**src/rtl/md_audio_pkg.sv**
```systemverilog
// md_audio_pkg: shared state type, pan bit positions and arithmetic helpers for the audio mixer
package md_audio_pkg;
    typedef enum logic [1:0] {IDLE, ACC, SCALE, OUT} state_t;
    localparam int PAN_L = 1;
    localparam int PAN_R = 0;
    function automatic int unity_gain(input int frac);
        return 1 << frac;
    endfunction
    function automatic logic signed [63:0] saturate(input logic signed [63:0] v, input int w);
        logic signed [63:0] hi, lo;
        hi = (64'sd1 <<< (w - 1)) - 64'sd1;
        lo = -(64'sd1 <<< (w - 1));
        return v > hi ? hi : v < lo ? lo : v;
    endfunction
endpackage

```
**src/rtl/md_audio_mixer_if.sv**
```systemverilog
// md_audio_mixer_if: channel, config and stereo output signals of the audio mixer
interface md_audio_mixer_if #(
    parameter int N_CH   = 4,
    parameter int IN_W   = 9,
    parameter int GAIN_W = 8,
    parameter int OUT_W  = 16,
    parameter int AW     = (N_CH > 1) ? $clog2(N_CH) : 1
);
    logic [N_CH*IN_W-1:0]    ch_data;
    logic [N_CH-1:0]         ch_stb;
    logic [N_CH-1:0]         ch_offset;
    logic                    cfg_we;
    logic [AW-1:0]           cfg_addr;
    logic [GAIN_W-1:0]       cfg_gain;
    logic [1:0]              cfg_pan;
    logic                    mix_tick;
    logic signed [OUT_W-1:0] out_l;
    logic signed [OUT_W-1:0] out_r;
    logic                    out_valid;
    logic [1:0]              out_clip;
    logic                    busy;
    logic                    tick_miss;
    modport master (
        output ch_data, ch_stb, ch_offset, cfg_we, cfg_addr, cfg_gain, cfg_pan, mix_tick,
        input  out_l, out_r, out_valid, out_clip, busy, tick_miss
    );
    modport slave (
        input  ch_data, ch_stb, ch_offset, cfg_we, cfg_addr, cfg_gain, cfg_pan, mix_tick,
        output out_l, out_r, out_valid, out_clip, busy, tick_miss
    );
endinterface

```
**src/rtl/md_audio_sat.sv**
```systemverilog
// md_audio_sat: descale an accumulator by the gain fraction, apply output shift, clamp to OUT_W
module md_audio_sat #(
    parameter int ACC_W     = 20,
    parameter int GAIN_FRAC = 6,
    parameter int OUT_SHIFT = 5,
    parameter int OUT_W     = 16
) (
    input  logic signed [ACC_W-1:0] acc,
    output logic signed [OUT_W-1:0] y,
    output logic                    clip
);
    import md_audio_pkg::*;
    localparam int SW = ACC_W + OUT_SHIFT;
    logic signed [SW-1:0] v;
    logic signed [63:0]   w, s;
    always_comb begin
        v    = SW'(acc >>> GAIN_FRAC) <<< OUT_SHIFT;
        w    = 64'(v);
        s    = saturate(w, OUT_W);
        y    = s[OUT_W-1:0];
        clip = s != w;
    end
endmodule

```
**src/rtl/md_audio_mixer.sv**
```systemverilog
// md_audio_mixer: time-multiplexed stereo mixer with per-channel gain/pan and one shared multiplier
module md_audio_mixer #(
    parameter int N_CH      = 4,
    parameter int IN_W      = 9,
    parameter int GAIN_W    = 8,
    parameter int GAIN_FRAC = 6,
    parameter int OUT_W     = 16,
    parameter int OUT_SHIFT = 5
) (
    input logic             MCLK,
    input logic             ext_reset,
    md_audio_mixer_if.slave bus
);
    import md_audio_pkg::*;
    localparam int AW    = (N_CH > 1) ? $clog2(N_CH) : 1;
    localparam int PW    = IN_W + GAIN_W + 1;
    localparam int ACC_W = PW + $clog2(N_CH);
    localparam logic [GAIN_W-1:0] UNITY = GAIN_W'(unity_gain(GAIN_FRAC));

    state_t                  state_q, state_d;
    logic [AW-1:0]           idx_q, idx_d;
    logic signed [IN_W-1:0]  hold_q [N_CH], hold_d [N_CH], sh_hold_q [N_CH], sh_hold_d [N_CH];
    logic [GAIN_W-1:0]       gain_q [N_CH], gain_d [N_CH], sh_gain_q [N_CH], sh_gain_d [N_CH];
    logic [1:0]              pan_q [N_CH], pan_d [N_CH], sh_pan_q [N_CH], sh_pan_d [N_CH];
    logic signed [ACC_W-1:0] acc_l_q, acc_l_d, acc_r_q, acc_r_d;
    logic signed [OUT_W-1:0] out_l_q, out_l_d, out_r_q, out_r_d, sat_l, sat_r;
    logic [1:0]              out_clip_q, out_clip_d;
    logic                    out_valid_q, out_valid_d, tick_miss_q, tick_miss_d, clip_l, clip_r;
    logic signed [PW-1:0]    prod;

    md_audio_sat #(.ACC_W(ACC_W), .GAIN_FRAC(GAIN_FRAC), .OUT_SHIFT(OUT_SHIFT), .OUT_W(OUT_W))
        u_sat_l (.acc(acc_l_q), .y(sat_l), .clip(clip_l));
    md_audio_sat #(.ACC_W(ACC_W), .GAIN_FRAC(GAIN_FRAC), .OUT_SHIFT(OUT_SHIFT), .OUT_W(OUT_W))
        u_sat_r (.acc(acc_r_q), .y(sat_r), .clip(clip_r));

    always_comb begin
        state_d     = state_q;
        idx_d       = idx_q;
        acc_l_d     = acc_l_q;
        acc_r_d     = acc_r_q;
        sh_hold_d   = sh_hold_q;
        sh_gain_d   = sh_gain_q;
        sh_pan_d    = sh_pan_q;
        out_l_d     = out_l_q;
        out_r_d     = out_r_q;
        out_clip_d  = out_clip_q;
        out_valid_d = 1'b0;
        tick_miss_d = bus.mix_tick && state_q != IDLE;
        // offset-binary becomes two's complement by flipping the MSB on latch
        for (int k = 0; k < N_CH; k++) begin
            hold_d[k] = bus.ch_stb[k] ? {bus.ch_data[k*IN_W+IN_W-1] ^ bus.ch_offset[k],
                                         bus.ch_data[k*IN_W +: IN_W-1]} : hold_q[k];
            gain_d[k] = (bus.cfg_we && bus.cfg_addr == AW'(k)) ? bus.cfg_gain : gain_q[k];
            pan_d[k]  = (bus.cfg_we && bus.cfg_addr == AW'(k)) ? bus.cfg_pan : pan_q[k];
        end
        prod = PW'(sh_hold_q[idx_q]) * PW'($signed({1'b0, sh_gain_q[idx_q]}));
        case (state_q)
            IDLE: if (bus.mix_tick) begin
                state_d   = ACC;
                idx_d     = '0;
                acc_l_d   = '0;
                acc_r_d   = '0;
                sh_hold_d = hold_d;
                sh_gain_d = gain_d;
                sh_pan_d  = pan_d;
            end
            ACC: begin
                acc_l_d = sh_pan_q[idx_q][PAN_L] ? acc_l_q + ACC_W'(prod) : acc_l_q;
                acc_r_d = sh_pan_q[idx_q][PAN_R] ? acc_r_q + ACC_W'(prod) : acc_r_q;
                idx_d   = idx_q + AW'(1);
                state_d = (idx_q == AW'(N_CH - 1)) ? SCALE : ACC;
            end
            SCALE: state_d = OUT;
            OUT: begin
                out_l_d     = sat_l;
                out_r_d     = sat_r;
                out_clip_d  = {clip_l, clip_r};
                out_valid_d = 1'b1;
                state_d     = IDLE;
            end
            default: state_d = IDLE;
        endcase
    end

    always_ff @(posedge MCLK or posedge ext_reset) begin
        if (ext_reset) begin
            state_q     <= IDLE;
            idx_q       <= '0;
            acc_l_q     <= '0;
            acc_r_q     <= '0;
            out_l_q     <= '0;
            out_r_q     <= '0;
            out_clip_q  <= '0;
            out_valid_q <= 1'b0;
            tick_miss_q <= 1'b0;
            for (int k = 0; k < N_CH; k++) begin
                hold_q[k]    <= '0;
                gain_q[k]    <= UNITY;
                pan_q[k]     <= 2'b11;
                sh_hold_q[k] <= '0;
                sh_gain_q[k] <= UNITY;
                sh_pan_q[k]  <= 2'b11;
            end
        end else begin
            state_q     <= state_d;
            idx_q       <= idx_d;
            acc_l_q     <= acc_l_d;
            acc_r_q     <= acc_r_d;
            out_l_q     <= out_l_d;
            out_r_q     <= out_r_d;
            out_clip_q  <= out_clip_d;
            out_valid_q <= out_valid_d;
            tick_miss_q <= tick_miss_d;
            hold_q      <= hold_d;
            gain_q      <= gain_d;
            pan_q       <= pan_d;
            sh_hold_q   <= sh_hold_d;
            sh_gain_q   <= sh_gain_d;
            sh_pan_q    <= sh_pan_d;
        end
    end

    assign bus.out_l     = out_l_q;
    assign bus.out_r     = out_r_q;
    assign bus.out_clip  = out_clip_q;
    assign bus.out_valid = out_valid_q;
    assign bus.busy      = state_q != IDLE;
    assign bus.tick_miss = tick_miss_q;
endmodule

```
**src/flat_wrapper.sv**
```systemverilog
// flat-port wrapper written by rule: the top's interface ports become plain ports
module md_audio_mixer_flat import md_audio_pkg::*;
#(
    parameter int N_CH      = 4,
    parameter int IN_W      = 9,
    parameter int GAIN_W    = 8,
    parameter int GAIN_FRAC = 6,
    parameter int OUT_W     = 16,
    parameter int OUT_SHIFT = 5
)
  (MCLK, ext_reset, bus_ch_data, bus_ch_stb, bus_ch_offset, bus_cfg_we, bus_cfg_addr, bus_cfg_gain, bus_cfg_pan, bus_mix_tick, bus_out_l, bus_out_r, bus_out_valid, bus_out_clip, bus_busy, bus_tick_miss);
  md_audio_mixer_if #(.N_CH(N_CH), .IN_W(IN_W), .GAIN_W(GAIN_W), .OUT_W(OUT_W)) bus_i ();
  input logic MCLK;
  input logic ext_reset;
  input wire logic [$bits(bus_i.ch_data)-1:0] bus_ch_data;
  input wire logic [$bits(bus_i.ch_stb)-1:0] bus_ch_stb;
  input wire logic [$bits(bus_i.ch_offset)-1:0] bus_ch_offset;
  input wire logic [$bits(bus_i.cfg_we)-1:0] bus_cfg_we;
  input wire logic [$bits(bus_i.cfg_addr)-1:0] bus_cfg_addr;
  input wire logic [$bits(bus_i.cfg_gain)-1:0] bus_cfg_gain;
  input wire logic [$bits(bus_i.cfg_pan)-1:0] bus_cfg_pan;
  input wire logic [$bits(bus_i.mix_tick)-1:0] bus_mix_tick;
  output wire logic [$bits(bus_i.out_l)-1:0] bus_out_l;
  output wire logic [$bits(bus_i.out_r)-1:0] bus_out_r;
  output wire logic [$bits(bus_i.out_valid)-1:0] bus_out_valid;
  output wire logic [$bits(bus_i.out_clip)-1:0] bus_out_clip;
  output wire logic [$bits(bus_i.busy)-1:0] bus_busy;
  output wire logic [$bits(bus_i.tick_miss)-1:0] bus_tick_miss;
  assign bus_i.ch_data = bus_ch_data;
  assign bus_i.ch_stb = bus_ch_stb;
  assign bus_i.ch_offset = bus_ch_offset;
  assign bus_i.cfg_we = bus_cfg_we;
  assign bus_i.cfg_addr = bus_cfg_addr;
  assign bus_i.cfg_gain = bus_cfg_gain;
  assign bus_i.cfg_pan = bus_cfg_pan;
  assign bus_i.mix_tick = bus_mix_tick;
  assign bus_out_l = bus_i.out_l;
  assign bus_out_r = bus_i.out_r;
  assign bus_out_valid = bus_i.out_valid;
  assign bus_out_clip = bus_i.out_clip;
  assign bus_busy = bus_i.busy;
  assign bus_tick_miss = bus_i.tick_miss;
  md_audio_mixer #(.N_CH(N_CH), .IN_W(IN_W), .GAIN_W(GAIN_W), .GAIN_FRAC(GAIN_FRAC), .OUT_W(OUT_W), .OUT_SHIFT(OUT_SHIFT)) u_core (.MCLK(MCLK), .ext_reset(ext_reset), .bus(bus_i));
endmodule
```
**config.mk**
```make
export PLATFORM = ihp-sg13g2
export DESIGN_NAME = md_audio_mixer_flat
export DESIGN_NICKNAME = d
export VERILOG_FILES = /design/src/rtl/md_audio_pkg.sv /design/src/rtl/md_audio_mixer_if.sv /design/src/rtl/md_audio_sat.sv /design/src/rtl/md_audio_mixer.sv /design/src/flat_wrapper.sv
export SDC_FILE = /design/constraint.sdc
export NUM_CORES = 1
export LEC_CHECK = 0
export BUFFER_PORTS_ARGS = -buffer_cell sg13g2_buf_2
export CORE_ASPECT_RATIO = 1.25
export CORE_MARGIN = 24
export CORE_UTILIZATION = 40
export DETAILED_ROUTE_END_ITERATION = 6
export PLACE_DENSITY_LB_ADDON = 0.1
export SYNTH_ARGS = -nofsm -noshare
export SYNTH_HDL_FRONTEND = slang
export SYNTH_SLANG_ARGS = --single-unit
```
**constraint.sdc**
```tcl
create_clock -name MCLK -period 9.45 [get_ports MCLK]
set_clock_uncertainty 0.1 [all_clocks]
set_input_delay 1.4175 -clock MCLK [delete_from_list [all_inputs] [get_ports MCLK]]
set_output_delay 1.4175 -clock MCLK [all_outputs]
set_load 0.05 [all_outputs]
```
**ihp-sg13g2_excerpts/config.mk**
```make
# Excerpt of ihp-sg13g2/config.mk
# The design's config.mk overrides what is set with ?=.
export DONT_USE_CELLS += \
sg13g2_lgcp_1 \
sg13g2_sighold \
sg13g2_slgcp_1 \
sg13g2_dfrbp_2
export IO_PLACER_V ?= Metal2
export IO_PLACER_H ?= Metal3
export MIN_ROUTING_LAYER    ?= Metal2
export MAX_ROUTING_LAYER    ?= Metal5
```
**ihp-sg13g2_excerpts/tech.lef**
```lef
# Excerpt of ihp-sg13g2/lef/sg13g2_tech.lef
LAYER Metal1
  TYPE ROUTING ;
  DIRECTION HORIZONTAL ;
  PITCH 0.42 ;
  WIDTH 0.16 ;
END Metal1
LAYER Metal2
  TYPE ROUTING ;
  DIRECTION VERTICAL ;
  PITCH 0.48 ;
  WIDTH 0.20 ;
END Metal2
LAYER Metal3
  TYPE ROUTING ;
  DIRECTION HORIZONTAL ;
  PITCH 0.42 ;
  WIDTH 0.20 ;
END Metal3
LAYER Metal4
  TYPE ROUTING ;
  DIRECTION VERTICAL ;
  PITCH 0.48 ;
  WIDTH 0.20 ;
END Metal4
LAYER Metal5
  TYPE ROUTING ;
  DIRECTION HORIZONTAL ;
  PITCH 0.42 ;
  WIDTH 0.20 ;
END Metal5
# Excerpt of ihp-sg13g2/lef/sg13g2_stdcell.lef
SITE CoreSite
  CLASS CORE ;
  SIZE 0.48 BY 3.78 ;
END CoreSite
```
**ihp-sg13g2_excerpts/setRC.tcl**
```tcl
# Excerpt of ihp-sg13g2/setRC.tcl
# Resistance in kohm and capacitance in pF, per um of wire. Final timing uses extracted values instead.
set_layer_rc -layer Metal2 -resistance 2.53519E-03 -capacitance 1.69121E-04
set_layer_rc -layer Metal3 -resistance 1.54329E-03 -capacitance 1.82832E-04
set_layer_rc -layer Metal4 -resistance 6.31424E-04 -capacitance 1.66454E-04
set_layer_rc -layer Metal5 -resistance 6.84051E-04 -capacitance 8.57431E-05
set_wire_rc -signal -resistance 2.07259E-03 -capacitance 1.73072E-04
set_wire_rc -clock -resistance 2.48603E-03 -capacitance 1.44812E-04
```
**ihp-sg13g2_excerpts/cells.lib**
```liberty
/* Parts of the Liberty data used for synthesis and timing (excerpt, values as in the source). It
   holds, for a selection of cell families, the type with the most total area after synthesis of the
   first run. It also covers part of the worst setup path after layout of the first run. Some of
   that path's arcs have their delay table, in full. Other cells, attributes and tables are omitted.
   */
/* ihp-sg13g2/lib/sg13g2_stdcell_typ_1p20V_25C.lib */
library (sg13g2_stdcell_typ_1p20V_25C) {
  delay_model : table_lookup;
  capacitive_load_unit (1,pf);
  leakage_power_unit : "1pW";
  time_unit : "1ns";
  voltage_unit : "1V";
  nom_temperature : 25;
  nom_voltage : 1.2;
  operating_conditions (sg13g2_stdcell_typ_1p20V_25C) {
    process : 1;
    temperature : 25;
    voltage : 1.2;
  }
  lu_table_template (TIMING_DELAY_7x7ds1) {
    variable_1 : input_net_transition;
    variable_2 : total_output_net_capacitance;
  }
  cell (sg13g2_a21oi_1) {
    area : 9.072;
    pin (Y) {
      direction : "output";
      function : "!((A1*A2)+B1)";
      max_capacitance : 0.3;
      timing () {
        related_pin : "A2";
        timing_sense : negative_unate;
        timing_type : combinational;
        cell_rise (TIMING_DELAY_7x7ds1) {
          index_1 ("0.0186, 0.0966, 0.174, 0.3294, 0.6408, 1.263, 2.5074");
          index_2 ("0.001, 0.0234, 0.039, 0.0648, 0.108, 0.18, 0.3");
          values ( \
            "0.0549455, 0.186451, 0.276798, 0.42621, 0.675843, 1.09195, 1.7847", \
            "0.0831245, 0.219637, 0.310125, 0.459486, 0.709508, 1.12567, 1.81979", \
            "0.100136, 0.247476, 0.338835, 0.488364, 0.738427, 1.15533, 1.84734", \
            "0.12236, 0.296557, 0.393826, 0.546295, 0.796906, 1.21322, 1.90683", \
            "0.149599, 0.375366, 0.487611, 0.654506, 0.914106, 1.33362, 2.02739", \
            "0.180584, 0.486707, 0.627909, 0.826543, 1.11728, 1.56075, 2.26428", \
            "0.221985, 0.635455, 0.826465, 1.08257, 1.43728, 1.94731, 2.70578" \
          );
        }
      }
    }
    pin (A1) {
      direction : "input";
      capacitance : 0.00301392;
    }
    pin (A2) {
      direction : "input";
      capacitance : 0.00304949;
    }
    pin (B1) {
      direction : "input";
      capacitance : 0.00287829;
    }
  }
  cell (sg13g2_buf_1) {
    area : 7.2576;
    pin (X) {
      direction : "output";
      function : "A";
      max_capacitance : 0.3;
      timing () {
        related_pin : "A";
        timing_sense : positive_unate;
        timing_type : combinational;
        cell_rise (TIMING_DELAY_7x7ds1) {
          index_1 ("0.0186, 0.0966, 0.174, 0.3294, 0.6408, 1.263, 2.5074");
          index_2 ("0.001, 0.0234, 0.039, 0.0648, 0.108, 0.18, 0.3");
          values ( \
            "0.0497009, 0.115315, 0.158891, 0.230819, 0.350969, 0.551218, 0.884669", \
            "0.0829743, 0.149228, 0.192875, 0.26469, 0.385024, 0.585176, 0.91895", \
            "0.103788, 0.170779, 0.214343, 0.286279, 0.406452, 0.606907, 0.940268", \
            "0.132908, 0.202704, 0.246186, 0.317797, 0.437829, 0.63809, 0.971759", \
            "0.172056, 0.249008, 0.292117, 0.363637, 0.483223, 0.683356, 1.01661", \
            "0.224761, 0.315172, 0.358203, 0.429152, 0.5489, 0.747993, 1.08054", \
            "0.295565, 0.406667, 0.45348, 0.525325, 0.64542, 0.845755, 1.1786" \
          );
        }
      }
    }
    pin (A) {
      direction : "input";
      capacitance : 0.00226339;
    }
  }
  cell (sg13g2_dfrbpq_1) {
    area : 48.9888;
    cell_leakage_power : 510.516;
    pin (Q) {
      direction : "output";
      function : "IQ";
      max_capacitance : 0.3;
    }
    pin (CLK) {
      direction : "input";
      capacitance : 0.00276968;
    }
    pin (D) {
      direction : "input";
      capacitance : 0.00141962;
    }
    pin (RESET_B) {
      direction : "input";
      capacitance : 0.00508666;
    }
    ff (IQ,IQN) {
      clear : "RESET_B'";
      clocked_on : "CLK";
      next_state : "D";
    }
  }
  cell (sg13g2_mux2_1) {
    area : 18.144;
    cell_leakage_power : 246.339;
    pin (X) {
      direction : "output";
      function : "(!S*A0)+(S*A1)";
      max_capacitance : 0.3;
    }
    pin (A0) {
      direction : "input";
      capacitance : 0.00278055;
    }
    pin (A1) {
      direction : "input";
      capacitance : 0.00288461;
    }
    pin (S) {
      direction : "input";
      capacitance : 0.00505031;
    }
  }
  cell (sg13g2_o21ai_1) {
    area : 9.072;
    cell_leakage_power : 126.64;
    pin (Y) {
      direction : "output";
      function : "!((A1+A2)*B1)";
      max_capacitance : 0.3;
    }
    pin (A1) {
      direction : "input";
      capacitance : 0.00337155;
    }
    pin (A2) {
      direction : "input";
      capacitance : 0.0033406;
    }
    pin (B1) {
      direction : "input";
      capacitance : 0.00320963;
    }
  }
}
```
Word level (Yosys, flattened, before mapping)
Cells that the tools add are included.

word-level totals
  flip-flop bits (word level) = 232
  bits in latches = 0
  RAM bits = 0
  memory bits (read-only) = 0
  output and inout port bits = 37
  word-level logic and storage cells = 108
  memories kept = 0

operators by class
  $add $sub $neg = 3
  $mul = 1
  div/mod/pow operators = 0
  magnitude comparators = 5
  equal/unequal tests = 12
  shift-type cells = 0
  multiplexer cells = 36
  bitwise operators = 5
  reductions and logical operators = 13

operators by type and width
  kind                    count
  $mux W64                4
  $ne A64 B19 Y1          2
  $pmux W20 S2            2
  $mux W20                3
  $mux W9                 6
  $mux W8                 6
  $add A20 B18 Y20        2
  $gt A19 B16 Y1 const B  2
  $lt A19 B16 Y1 const B  2
  $bmux W9 S2             1
  $mul A9 B9 Y18          1
  $mux W2                 9
  $bmux W8 S2             1
  $eq A2 B2 Y1 const B    5
  $pmux W2 S4             1
  $reduce_and A3 Y1       2
  $logic_and A1 B1 Y1     5
  $bmux W2 S2             1
  $eq A2 B1 Y1 const B    2
  $logic_not A2 Y1        2
  $ne A2 B1 Y1 const B    2
  $pmux W2 S2             1
  $reduce_and A2 Y1       2
  $reduce_bool A2 Y1      2
  6 further kinds         9

Logic depth before layout (Yosys ltp)
Gate-level depths: netlist of the first run.

  word-level depth = 8
  mapped depth = 35
  gate-level depth less buffers = 22

By module
Synthesis of the first run repeated with hierarchy kept, for this count alone.

second synthesis, totals
  cells, all modules = 1,716
  area total of the unflattened synthesis = 28,675.3 µm²

by module, submodules not included
  module          instances  cells an instance  area an instance (µm²)
  md_audio_mixer  1          1,622              27,829.9
  md_audio_sat    2          47                 422.7

Worst setup path before layout of the first run
OpenSTA, ideal clock, no wires.

  path kind = reg-to-reg
  start = register u_core.idx_q[0]
  end = register u_core.acc_r_q[18]
  library setup time = 0.122 ns
  data arrival time = 3.789 ns
  required time = 9.228 ns
  setup slack = 5.439 ns
  stages on the path, launching flop included = 32
  clock period less this slack = 4.011 ns
  cell sequence = dfrbpq_1 buf_16 mux4_1 buf_4 nand2_1 xor2_1 mux2_1 buf_4 nor3_1 a21oi_1 a221oi_1 xnor2_1 a221oi_1 buf_4 or3_1 a221oi_1 buf_4 and3_1 buf_1 or2_1 buf_2 a221oi_1 or3_1 buf_2 a221oi_1 nor4_1 or3_1 a21o_1 buf_4 mux2_1 o21ai_1 nor2b_1

on the way
  cells in the longest elaborated chain, start to end = 8
  elaborated cells between the ends (all ways) = 16
  those cells by class = add/sub (1); mul (1); eq/ne (1); mux (11); bitwise (1); reduce/logical (1)

RTL lines
  element                                                                       RTL line                                    text
  start: declaration                                                            md_audio_mixer.sv:21                        logic [AW-1:0] idx_q, idx_d;
  start signal: assignment                                                      md_audio_mixer.sv:106                       idx_q <= idx_d;
  $not A2 Y3 (implied by the code) *                                            md_audio_mixer.sv:56, md_audio_mixer.sv:69
  $bmux W9 S2 / $bmux W8 S2 (equally long branches)                             md_audio_mixer.sv:56                        prod = PW'(sh_hold_q[idx_q]) * PW'($signed({1'b0, sh_gain_q[idx_q]}));
  $mux W9 (implied by the code) / $mux W8 (equally long branches) (2 in a row)  md_audio_mixer.sv:56
  $mul A9 B9 Y18                                                                md_audio_mixer.sv:56
  $add A20 B18 Y20                                                              md_audio_mixer.sv:69                        acc_r_d = sh_pan_q[idx_q][PAN_R] ? acc_r_q + ACC_W'(prod) : acc_r_q;
  $mux W20                                                                      md_audio_mixer.sv:69
  $pmux W20 S2                                                                  md_audio_mixer.sv:57                        case (state_q)
  end signal: assignment                                                        md_audio_mixer.sv:108                       acc_r_q <= acc_r_d;
  end: declaration                                                              md_audio_mixer.sv:25                        logic signed [ACC_W-1:0] acc_l_q, acc_l_d, acc_r_q, acc_r_d;

Mark *: on every way between the ends. The rest lies on a longest branch, timed or not. The select of a mux whose other input is x is not followed.
A chain may end at the register's enable or synchronous reset.

Final worst setup path of the first run
  start = register u_core.idx_q[0]
  end = register u_core.acc_l_q[19]

on the way
  cells in the longest elaborated chain, start to end = 8
  elaborated cells between the ends (all ways) = 16
  those cells by class = add/sub (1); mul (1); eq/ne (1); mux (11); bitwise (1); reduce/logical (1)

RTL lines
  element                                                                       RTL line                                    text
  $not A2 Y3 (implied by the code) *                                            md_audio_mixer.sv:56, md_audio_mixer.sv:68
  $bmux W9 S2 / $bmux W8 S2 (equally long branches)                             md_audio_mixer.sv:56
  $mux W9 (implied by the code) / $mux W8 (equally long branches) (2 in a row)  md_audio_mixer.sv:56
  $mul A9 B9 Y18                                                                md_audio_mixer.sv:56
  $add A20 B18 Y20                                                              md_audio_mixer.sv:68                        acc_l_d = sh_pan_q[idx_q][PAN_L] ? acc_l_q + ACC_W'(prod) : acc_l_q;
  $mux W20                                                                      md_audio_mixer.sv:68
  $pmux W20 S2                                                                  md_audio_mixer.sv:57
  end signal: assignment                                                        md_audio_mixer.sv:107                       acc_l_q <= acc_l_d;
  end: declaration                                                              md_audio_mixer.sv:25

Marks and branches as above.

Use of the excerpt's cells after synthesis of the first run
cells by type
  library cell      count  area (µm²)
  dfrbpq_1          224    10,973.5
  mux2_1            165    2,993.8
  o21ai_1           197    1,787.2
  buf_1             129    936.2
  a21oi_1           79     716.7
  other types (33)  998    10,561.9
  total             1,792  27,969.2

Slew, load and delay along the final worst setup path of the first run
Loads are pin plus wire capacitance. Wire resistance can move a delay away from a plain table lookup.

launch
  path kind = reg-to-reg
  clock arrival at the launching flip-flop = 0.2521 ns

arc by arc
  library cell   arc     edge in and out  input wire delay (ns)  input slew (ns)  load (pF)  arc delay (ns)  arrival at the output (ns)
  dfrbpq_1       CLK->Q  rise->rise       0.0000                 0.0271           0.0577     0.3199          0.5720
  buf_1          A->X    rise->rise       0.0019                 0.2378           0.0978     0.3887          0.9626
  buf_1          A->X    rise->rise       0.0041                 0.4004           0.0600     0.3140          1.2807
  mux4_1         S0->X   rise->rise       0.0014                 0.2491           0.0078     0.2340          1.5162
  buf_1          A->X    rise->rise       0.0001                 0.0556           0.0319     0.1548          1.6711
  buf_1          A->X    rise->rise       0.0005                 0.1355           0.0424     0.2122          1.8838
  nand2_1        A->Y    rise->fall       0.0010                 0.1779           0.0109     0.1266          2.0114
  xnor2_1        A->Y    fall->rise       0.0001                 0.0979           0.0225     0.2134          2.2248
  xnor2_1        A->Y    rise->rise       0.0003                 0.2152           0.0143     0.1968          2.4220
  xor2_1         B->X    rise->rise       0.0001                 0.1657           0.0271     0.2769          2.6990
  xnor2_1        B->Y    rise->rise       0.0002                 0.2448           0.0059     0.1508          2.8500
  xnor2_1        B->Y    rise->fall       0.0001                 0.1109           0.0131     0.1293          2.9793
  (+2 left out)  -       -                -                      -                -          -               -
  xnor2_1        A->Y    rise->rise       0.0001                 0.0728           0.0344     0.2721          3.8910
  a221oi_1       C1->Y   rise->fall       0.0004                 0.3041           0.0069     0.1114          4.0029
  or4_1          A->X    fall->fall       0.0000                 0.1115           0.0265     0.3112          4.3142
  nand3_1        C->Y    fall->rise       0.0005                 0.1130           0.0045     0.0782          4.3929
  nand4_1        D->Y    rise->fall       0.0001                 0.0552           0.0046     0.1236          4.5166
  a21oi_1        A2->Y   fall->rise       0.0000                 0.0979           0.0208     0.2038          4.7204
  nor4_1         C->Y    rise->fall       0.0003                 0.1940           0.0068     0.1031          4.8238
  nor4_2         A->Y    fall->rise       0.0000                 0.0682           0.0240     0.2651          5.0889
  a21oi_2        A1->Y   rise->fall       0.0008                 0.2521           0.0243     0.1681          5.2577
  nor4_1         A->Y    fall->rise       0.0003                 0.1231           0.0044     0.1877          5.4457
  o21ai_1        A2->Y   rise->fall       0.0000                 0.1535           0.0066     0.1013          5.5471
  mux2_1         S->X    fall->rise       0.0001                 0.0710           0.0018     0.1403          5.6874

end of the path
  data arrival time = 5.6874 ns
  required time = 9.4911 ns
  setup slack = 3.8037 ns

==> impl_metrics.csv, run 1 <==
group,metric,value,unit
status,status,"finished, final reports clean",
synth,yosys_register_bits,224,
timing,tns,0,ps
timing,hold_ws,177,ps
finish,antenna_cells,0,
detailed_routing,drt_first_iter_violations,556,
grt,groute.usage.overall,0.0684,
synth,ys_types,38,
critical_path,end_kind,"flip-flop",
synth,synth_commonest_cells,"224 x dfrbpq_1, 197 x o21ai_1, 195 x nand2_1, 165 x mux2_1, 129 x buf_1",
placed_design,gp_congestion,0.501,
floorplan,die_area,97800,µm²
floorplan,taps,0,
placed_design,place.detailed.hpwl,41.0,mm
detailed_routing,drt_wl_total,51.6,mm
synth,yosys.area.top_type,"dfrbpq_1",
timing,fmax,177,MHz
cts,insertion_delay,260,ps
critical_path,critPathMaxFanout,8,
timing,finalSetupViolCount,0,
run,cap_violations,0,
timing,tightest_slew,530,ps
cts,postCtsSetupBuffers,0,
cts,cts_hold_buffers,0,
synth,postSynthAreaPerCell,15.6,µm²
cts,cts_made_buffers,33,
cts,cts_root_buf,"buf_16",
finish,final_cell_area,29300,µm²
synth,yosysSeqAreaShare,0.392,
grt,grt_max_degree,9,
critical_path,crit_type,"reg2reg",
placed_design,post_dp_cell_area,27800,µm²
floorplan,io_pins,97,
synth,netlist_instances,1792,
synth,syn_area,28000,µm²
finish,drive_gt1_frac,0.0838,
timing,rsz0062_at_grt,"false",
cts,clk_path_buf_depth,3,
critical_path,required,9490,ps
grt,antenna_found_initial,0,
grt,grt_pass1_wl,81.2,mm
timing,fin_crit_sh,0.597,
floorplan,die_w,285,µm
synth,synthesis.nets,1852,
detailed_routing,wl_per_cell,27.9,µm
min_path,hp-class,"reg2reg",
synth,synthFlopType,"dfrbpq_1",
detailed_routing,detail_route.first_pass.iterations,5,
critical_path,arrival,5690,ps
floorplan,row_count,77,
placed_design,io_buffers,96,
cts,cts-resized-gates,0,
synth,yosys.area.top_type_share,0.392,
synth,post-synth-top-count-cell,"dfrbpq_1",
synth,synthTopCellsByArea,"dfrbpq_1 39%, mux2_1 11%, o21ai_1 6.4%",
detailed_routing,routed_via_density,6.57,
finish,stdcell_count,1849,
timing,maxSlewViolCount,0,
detailed_routing,route.detailed.drc,0,
grt,grt_pass1_vias,12500,
cts,cts_tree,"built",
finish,area_delta_synth_final,4.89,%
timing,fin_crit,5650,ps
floorplan,initial_utilization,0.407,
finish,fin_nets,1911,
detailed_routing,vias,12100,
placed_design,dpl.cell_count,1816,
floorplan,core,68700,µm²
grt,grt-ovfl-total,0,
cts,clk_pin_slew,30,ps
cts,clock_sinks,224,
timing,hold_violations,0,
floorplan,die_h,344,µm
timing,drv_fanout,0,
cts,cts-htree-levels,2,
synth,ys_warn_count,1,
critical_path,crit_path_start_kind,"flip-flop",
detailed_routing,ant_nets,0,
timing,slew_headroom,0.789,
layer usage:
| metal | part of all wire | global-route usage | wire, µm | vias to the layer above |
|---|---|---|---|---|
| Metal4 | 0.021 | 0.000657 | 1100 | 0 |
| Metal3 | 0.45 | 0.112 | 23400 | 194 |
| Metal5 | 0 | 0 | 0 | - |
| Metal1 | - | - | - | 6391 |
| Metal2 | 0.53 | 0.166 | 27200 | 5563 |
registers in the layout (all words and copies together), names as in the netlist, 8 cells and up:
name,cells
u_core.acc_l_q,20
u_core.acc_r_q,20
u_core.bus.out_l,12
u_core.bus.out_r,12
u_core.gain_q,32
u_core.hold_q,36
u_core.pan_q,8
u_core.sh_gain_q,32
u_core.sh_hold_q,36
u_core.sh_pan_q,8
per-stage QoR:
| stage | util | worst slack (ps) |
|---|---|---|
| after global placement | 0.405 | 3960 |
| after global routing | 0.427 | 3340 |
| after floorplan | - | 3930 |
| after CTS | 0.427 | 3830 |
| after detailed placement | 0.405 | 3840 |
| final | 0.427 | 3800 |
critical path, stage by stage (launching register included):
cell and delay [ps]:
dfrbpq_1 320, buf_1 390, buf_1 310, mux4_1 230
buf_1 150, buf_1 210, nand2_1 130, xnor2_1 210
xnor2_1 200, xor2_1 280, xnor2_1 150, xnor2_1 130
a221oi_1 440, or2_1 200, xnor2_1 270, a221oi_1 110
or4_1 310, nand3_1 80, nand4_1 120, a21oi_1 200
nor4_1 100, nor4_2 270, a21oi_2 170, nor4_1 190
o21ai_1 100, mux2_1 140
worst paths after layout:
check                                    start                  end  slack [ps]  cells after the start
max in group asynchronous            ext_reset     u_core.hold_q[0]        6320                      8
hold / removal             u_core.bus.out_r[9]  u_core.bus.out_r[9]         180                      2
setup reg to reg               u_core.idx_q[0]   u_core.acc_l_q[19]        3800                     25
setup / recovery               u_core.idx_q[0]   u_core.acc_l_q[19]        3800                     25
hold reg to reg            u_core.bus.out_r[9]  u_core.bus.out_r[9]         180                      2
min in group asynchronous            ext_reset   u_core.acc_l_q[19]        1420                      2
kinds of logic (layout without fill, tap and decap cells):
group / Yosys count / count (layout) / share of synthesized area
and+or+nand+nor: 596 / 596 / 0.185
AOI/OAI and AO/OA: 374 / 374 / 0.133
buffers and inverters: 274 / 331 / 0.0837
DFF: 224 / 224 / 0.392
muxes: 184 / 184 / 0.133
xor gates and xnor gates: 140 / 140 / 0.0727
placed cells by master, fill, tap and decap left out, drive strengths merged:
cell,count
a221oi,19
xnor2,102
and2,32
a21oi,86
inv,69
nand2,200
nor2,121
dfrbpq,224
nand3,44
a22oi,41
or4,3
mux2,165
and3,12
nand4,28
or3,14
xor2,38
nand2b,33
buf,262
nor2b,26
nor4,17
nand3b,15
o21ai,197
or2,23
nor3,26
and4,2
mux4,19
a21o,31
layout make-up:
cell class | count | area (µm²)
fill | 4174 | 39400
multi-input combinational | 1294 | 14700
sequential | 224 | 11000
timing repair buffer | 229 | 1840
clock buffer | 33 | 1500
inverter | 69 | 376
Power of run 1 is not shown: default switching activity piles up to over one toggle a cycle in this logic, so the estimate is an artifact.
==> inputs of run 2 (changes only) <==
==> constraint.sdc (replaced) <==
create_clock -name MCLK -period 4.55 [get_ports MCLK]
set_clock_uncertainty 0.1 [all_clocks]
set_input_delay 0.6825 -clock MCLK [delete_from_list [all_inputs] [get_ports MCLK]]
set_output_delay 0.6825 -clock MCLK [all_outputs]
set_load 0.05 [all_outputs]
==> impl_metrics.csv, run 2 (synthesized netlist as in run 1, its figures left out) <==
group,metric,value,unit
critical_path,slowest_delay,320,ps
placed_design,io_buffers,96,
timing,fin_crit_sh,0.944,
run,cap_violations,0,
critical_path,rrSetupSlack,260,ps
detailed_routing,detail_route.first_pass.iterations,4,
detailed_routing,wl_per_cell,26.1,µm
detailed_routing,wl_metal2,28.8,mm
floorplan,die_h,344,µm
critical_path,crit_top_cell,"o21ai_1",
floorplan,row_count,77,
critical_path,crit_type,"reg2reg",
grt,grt_pass1_wl,82.4,mm
detailed_routing,vias,12900,
floorplan,initial_utilization,0.407,
finish,finish.utilization,0.455,
cts,insertion_delay,260,ps
finish,area_delta_synth_final,11.8,%
detailed_routing,wl_metal3,22.9,mm
grt,grt-ovfl-total,0,
grt,grt_pass1_vias,12800,
critical_path,critPathMaxFanout,7,
status,status,"finished, final reports clean",
finish,mostFrequentLayoutCells,"276 x buf_1, 223 x dfrbpq_1, 197 x o21ai_1",
finish,largestRegisters,"u_core.hold_q (36), u_core.sh_hold_q (36)",
critical_path,arrival,4330,ps
floorplan,die_area,97800,µm²
floorplan,core,68700,µm²
detailed_routing,metal4WireLength,1.61,mm
detailed_routing,route.detailed.drc,0,
timing,tns,0,ps
placed_design,place.detailed.hpwl,42.1,mm
grt,grt_max_degree,9,
timing,drv_fanout,0,
detailed_routing,drt_wl_total,53.3,mm
cts,clk_path_buf_depth,3,
finish,mostFrequentLayoutCell,"buf_1",
critical_path,required,4590,ps
placed_design,gp_congestion,0.507,
timing,finalSetupViolCount,0,
cts,cts_tree,"built",
timing,slew_headroom,0.839,
critical_path,crit_buf_inv,6,
detailed_routing,drt_first_iter_violations,562,
cts,clk_pin_slew,30,ps
finish,drive_gt1_frac,0.115,
cts,cts_root_buf,"buf_16",
critical_path,cp_top_family,"compound AO/OA/AOI/OAI gates",
floorplan,io_pins,97,
detailed_routing,routed_via_density,6.28,
grt,groute.usage.overall,0.0697,
timing,maxSlewViolCount,0,
floorplan,die_w,285,µm
finish,fin_nets,2108,
cts,cts-htree-levels,2,
finish,antenna_cells,0,
timing,fin_crit,4290,ps
cts,cts_made_buffers,33,
min_path,hp-class,"reg2reg",
critical_path,end_kind,"flip-flop",
critical_path,cp_slowest_cell,"mux4_1",
floorplan,taps,0,
grt,antenna_found_initial,1,
cts,clock_sinks,224,
critical_path,crit_path_start_kind,"flip-flop",
timing,hold_violations,0,
detailed_routing,ant_nets,0,
timing,tightest_slew,403,ps
timing,fmax,233,MHz
[run 2: cell types whose count changed in the layout (fill, tap and decap cells not counted), sizes merged]
| cell | change |
|---|---|
| buf | +197 |
[run 2: timing repair]
item,CTS,global route
endpoints found under the hold margin,0,0
resized for setup,0,44
endpoints found under the setup margin,0,13
setup buffers,0,79
hold buffers,0,0
[run 2: metrics by stage]
step | setup WS (ps) | cells | instance area (µm²) | hold slack [ps]
6_report | 256 | 2046 | 31300 | 179
5_1_grt | -83.7 | 2046 | 31300 | 196
4_1_cts | 105 | 1967 | 30400 | 182
3_5_place_dp | 127 | 1934 | 28900 | 175
3_3_place_gp | 221 | 1934 | 28900 | 171
2_1_floorplan | 539 | 1792 | 28000 | 170
[run 2: layer usage]
| layer | global-route usage | share of wire | vias to the layer above |
|---|---|---|---|
| Metal3 | 0.110 | 0.43 | 231 |
| Metal1 | - | - | 6786 |
| Metal2 | 0.176 | 0.54 | 5841 |
| Metal4 | 0 | 0.030 | 0 |
| Metal5 | 0 | 0 | - |
[run 2: cell type report]
class                      count  area [µm²]
multi-input combinational   1294       14800
timing repair buffer         426        3640
inverter                      69         379
sequential                   224       11000
fill                        4150       37500
clock buffer                  33        1500
[run 2: path summary, 6_finish.rpt]
kind | endpoint | from | cells past startpoint
worst max-delay path | u_core.acc_l_q[19] | u_core.idx_q[0] | 28
worst min-delay path | u_core.bus.out_l[5] | u_core.bus.out_l[5] | 2
worst max register to register | u_core.acc_l_q[19] | u_core.idx_q[0] | 28
worst min register to register | u_core.bus.out_l[5] | u_core.bus.out_l[5] | 2
max in group asynchronous | u_core.hold_q[29] | ext_reset | 6
min in group asynchronous | u_core.sh_gain_q[14] | ext_reset | 2
[run 2: worst register-to-register path: cells and delay by family (launching register included)]
kind | cells | stage delay [ps]
xor+xnor | 4 | 610
compound gates | 9 | 1060
buf+inv | 6 | 660
simple gates | 5 | 670
flops | 1 | 210
mux | 4 | 880
Power of run 2 is left out for the same reason.
==> inputs of run 3 (changes only) <==
--- a/config.mk
+++ b/config.mk
@@ -7,7 +7,6 @@
 export LEC_CHECK = 0
 export BUFFER_PORTS_ARGS = -buffer_cell sg13g2_buf_2
 export CORE_ASPECT_RATIO = 1.25
-export CORE_MARGIN = 24
 export CORE_UTILIZATION = 40
 export DETAILED_ROUTE_END_ITERATION = 6
 export PLACE_DENSITY_LB_ADDON = 0.1
==> constraint.sdc (replaced) <==
create_clock -name MCLK -period 4.9 [get_ports MCLK]
set_clock_uncertainty 0.1 [all_clocks]
set_input_delay 0.735 -clock MCLK [delete_from_list [all_inputs] [get_ports MCLK]]
set_output_delay 0.735 -clock MCLK [all_outputs]
set_load 0.05 [all_outputs]
==> impl_metrics.csv, run 3 (synthesized netlist as in run 1, its figures left out) <==
group,metric,value,unit
floorplan,core,68700,µm²
placed_design,gp_congestion,0.491,
cts,cts_tree,"built",
detailed_routing,ant_nets,0,
cts,clk_pin_slew,30,ps
timing,hold_violations,0,
critical_path,crit_path_start_kind,"flip-flop",
timing,fin_crit_sh,0.933,
critical_path,crit_type,"reg2reg",
finish,area_delta_synth_final,7.17,%
placed_design,place.detailed.hpwl,40.9,mm
grt,grt_max_degree,9,
critical_path,arrival,4610,ps
cts,insertion_delay,260,ps
grt,grt_pass1_wl,81.4,mm
critical_path,critPathMaxFanout,8,
detailed_routing,route.detailed.drc,0,
timing,finalSetupViolCount,0,
cts,cts_root_buf,"buf_16",
detailed_routing,detail_route.first_pass.iterations,5,
finish,antenna_cells,0,
floorplan,die_h,331,µm
critical_path,end_kind,"flip-flop",
detailed_routing,wl_per_cell,27.0,µm
floorplan,io_pins,97,
detailed_routing,drt_first_iter_violations,588,
finish,stdcell_count,1919,
cts,clock_sinks,224,
finish,fin_nets,1981,
critical_path,rrSetupSlack,330,ps
timing,slew_headroom,0.858,
finish,mostFrequentLayoutCell,"dfrbpq_1",
floorplan,die_area,89800,µm²
finish,nFillCells,4190,
detailed_routing,wl_metal2,28.3,mm
grt,groute.usage.overall,0.0748,
grt,antenna_found_initial,0,
placed_design,dpl.cell_count,1861,
timing,fin_crit,4570,ps
cts,cts_made_buffers,33,
cts,cts-htree-levels,2,
min_path,hp-class,"reg2reg",
finish,finish.utilization,0.436,
detailed_routing,routed_via_density,6.40,
finish,mostFrequentLayoutCells,"222 x dfrbpq_1, 197 x o21ai_1, 195 x nand2_1",
placed_design,io_buffers,96,
timing,maxSlewViolCount,0,
critical_path,required,4940,ps
detailed_routing,vias,12300,
floorplan,row_count,77,
grt,grt_pass1_vias,12600,
timing,fmax,219,MHz
timing,drv_fanout,0,
grt,grt-ovfl-total,0,
cts,clk_path_buf_depth,3,
detailed_routing,drt_wl_total,51.8,mm
run,cap_violations,0,
finish,drive_gt1_frac,0.0959,
floorplan,taps,0,
timing,tightest_slew,355,ps
finish,largestRegisters,"u_core.hold_q (36), u_core.sh_hold_q (36)",
floorplan,die_w,272,µm
status,status,"finished, final reports clean",
floorplan,initial_utilization,0.407,
detailed_routing,wl_metal3,22.5,mm
detailed_routing,metal4WireLength,936,µm
[run 3: worst max-delay path, stage by stage (launching register included)]
cell,delay [ps]
dfrbpq_2,290
buf_8,130
mux4_1,310
buf_2,160
buf_1,120
nand2_1,50
xor2_1,170
xnor2_1,310
nor3_1,120
or4_1,240
nor3_1,190
o21ai_1,130
nor2b_1,100
a221oi_1,140
buf_2,130
buf_1,80
a21oi_1,110
or2_1,180
a221oi_1,150
or3_1,170
a221oi_1,60
buf_2,110
nor4_1,150
or3_1,150
a21o_1,190
mux2_1,200
o21ai_1,90
nor2b_1,110
[run 3: metal layers]
layer | vias up | part of all wire | GRT usage
Metal5 | - | 0.000077 | 0
Metal4 | 2 | 0.018 | 0.000620
Metal3 | 183 | 0.43 | 0.118
Metal2 | 5561 | 0.55 | 0.187
Metal1 | 6539 | - | -
[run 3: area by class of cell]
type                    instances  area, µm²  share of cell area
clock buffers                  33       1500              0.0499
inverters                      69        376              0.0125
multi-input cells            1294      14700               0.490
flip-flops and latches        224      11000               0.366
repair buffers                299       2450              0.0816
[run 3: metrics by stage]
| step | setup slack [ps] | TNS (ps) | hold slack (ps) | cell area [µm²] |
|---|---|---|---|---|
| finish | 328 | 0 | 178 | 30000 |
| global route | -13.9 | -27.8 | 195 | 30000 |
| CTS | 78.6 | 0 | 183 | 29700 |
| detailed placement | 94.4 | 0 | 176 | 28200 |
| global placement | 206 | 0 | 173 | 28200 |
| floorplan | 66.1 | 0 | 170 | 28000 |
[run 3: path summary, 6_finish.rpt]
kind	start	end	cells after the start
max in group asynchronous	ext_reset	u_core.acc_r_q[4]	6
hold / removal	u_core.bus.out_l[6]	u_core.bus.out_l[6]	2
setup / recovery	u_core.idx_q[0]	u_core.acc_r_q[18]	27
setup reg to reg	u_core.idx_q[0]	u_core.acc_r_q[18]	27
min in group asynchronous	ext_reset	u_core.sh_gain_q[4]	2
hold reg to reg	u_core.bus.out_l[6]	u_core.bus.out_l[6]	2
[run 3: repair_timing]
| item | 4_1_cts | 5_1_grt |
|---|---|---|
| gates resized for setup | 0 | 10 |
| setup buffers | 0 | 25 |
| hold buffers | 0 | 0 |
| setup endpoints to repair | 0 | 13 |
Power of run 3 is left out for the same reason.
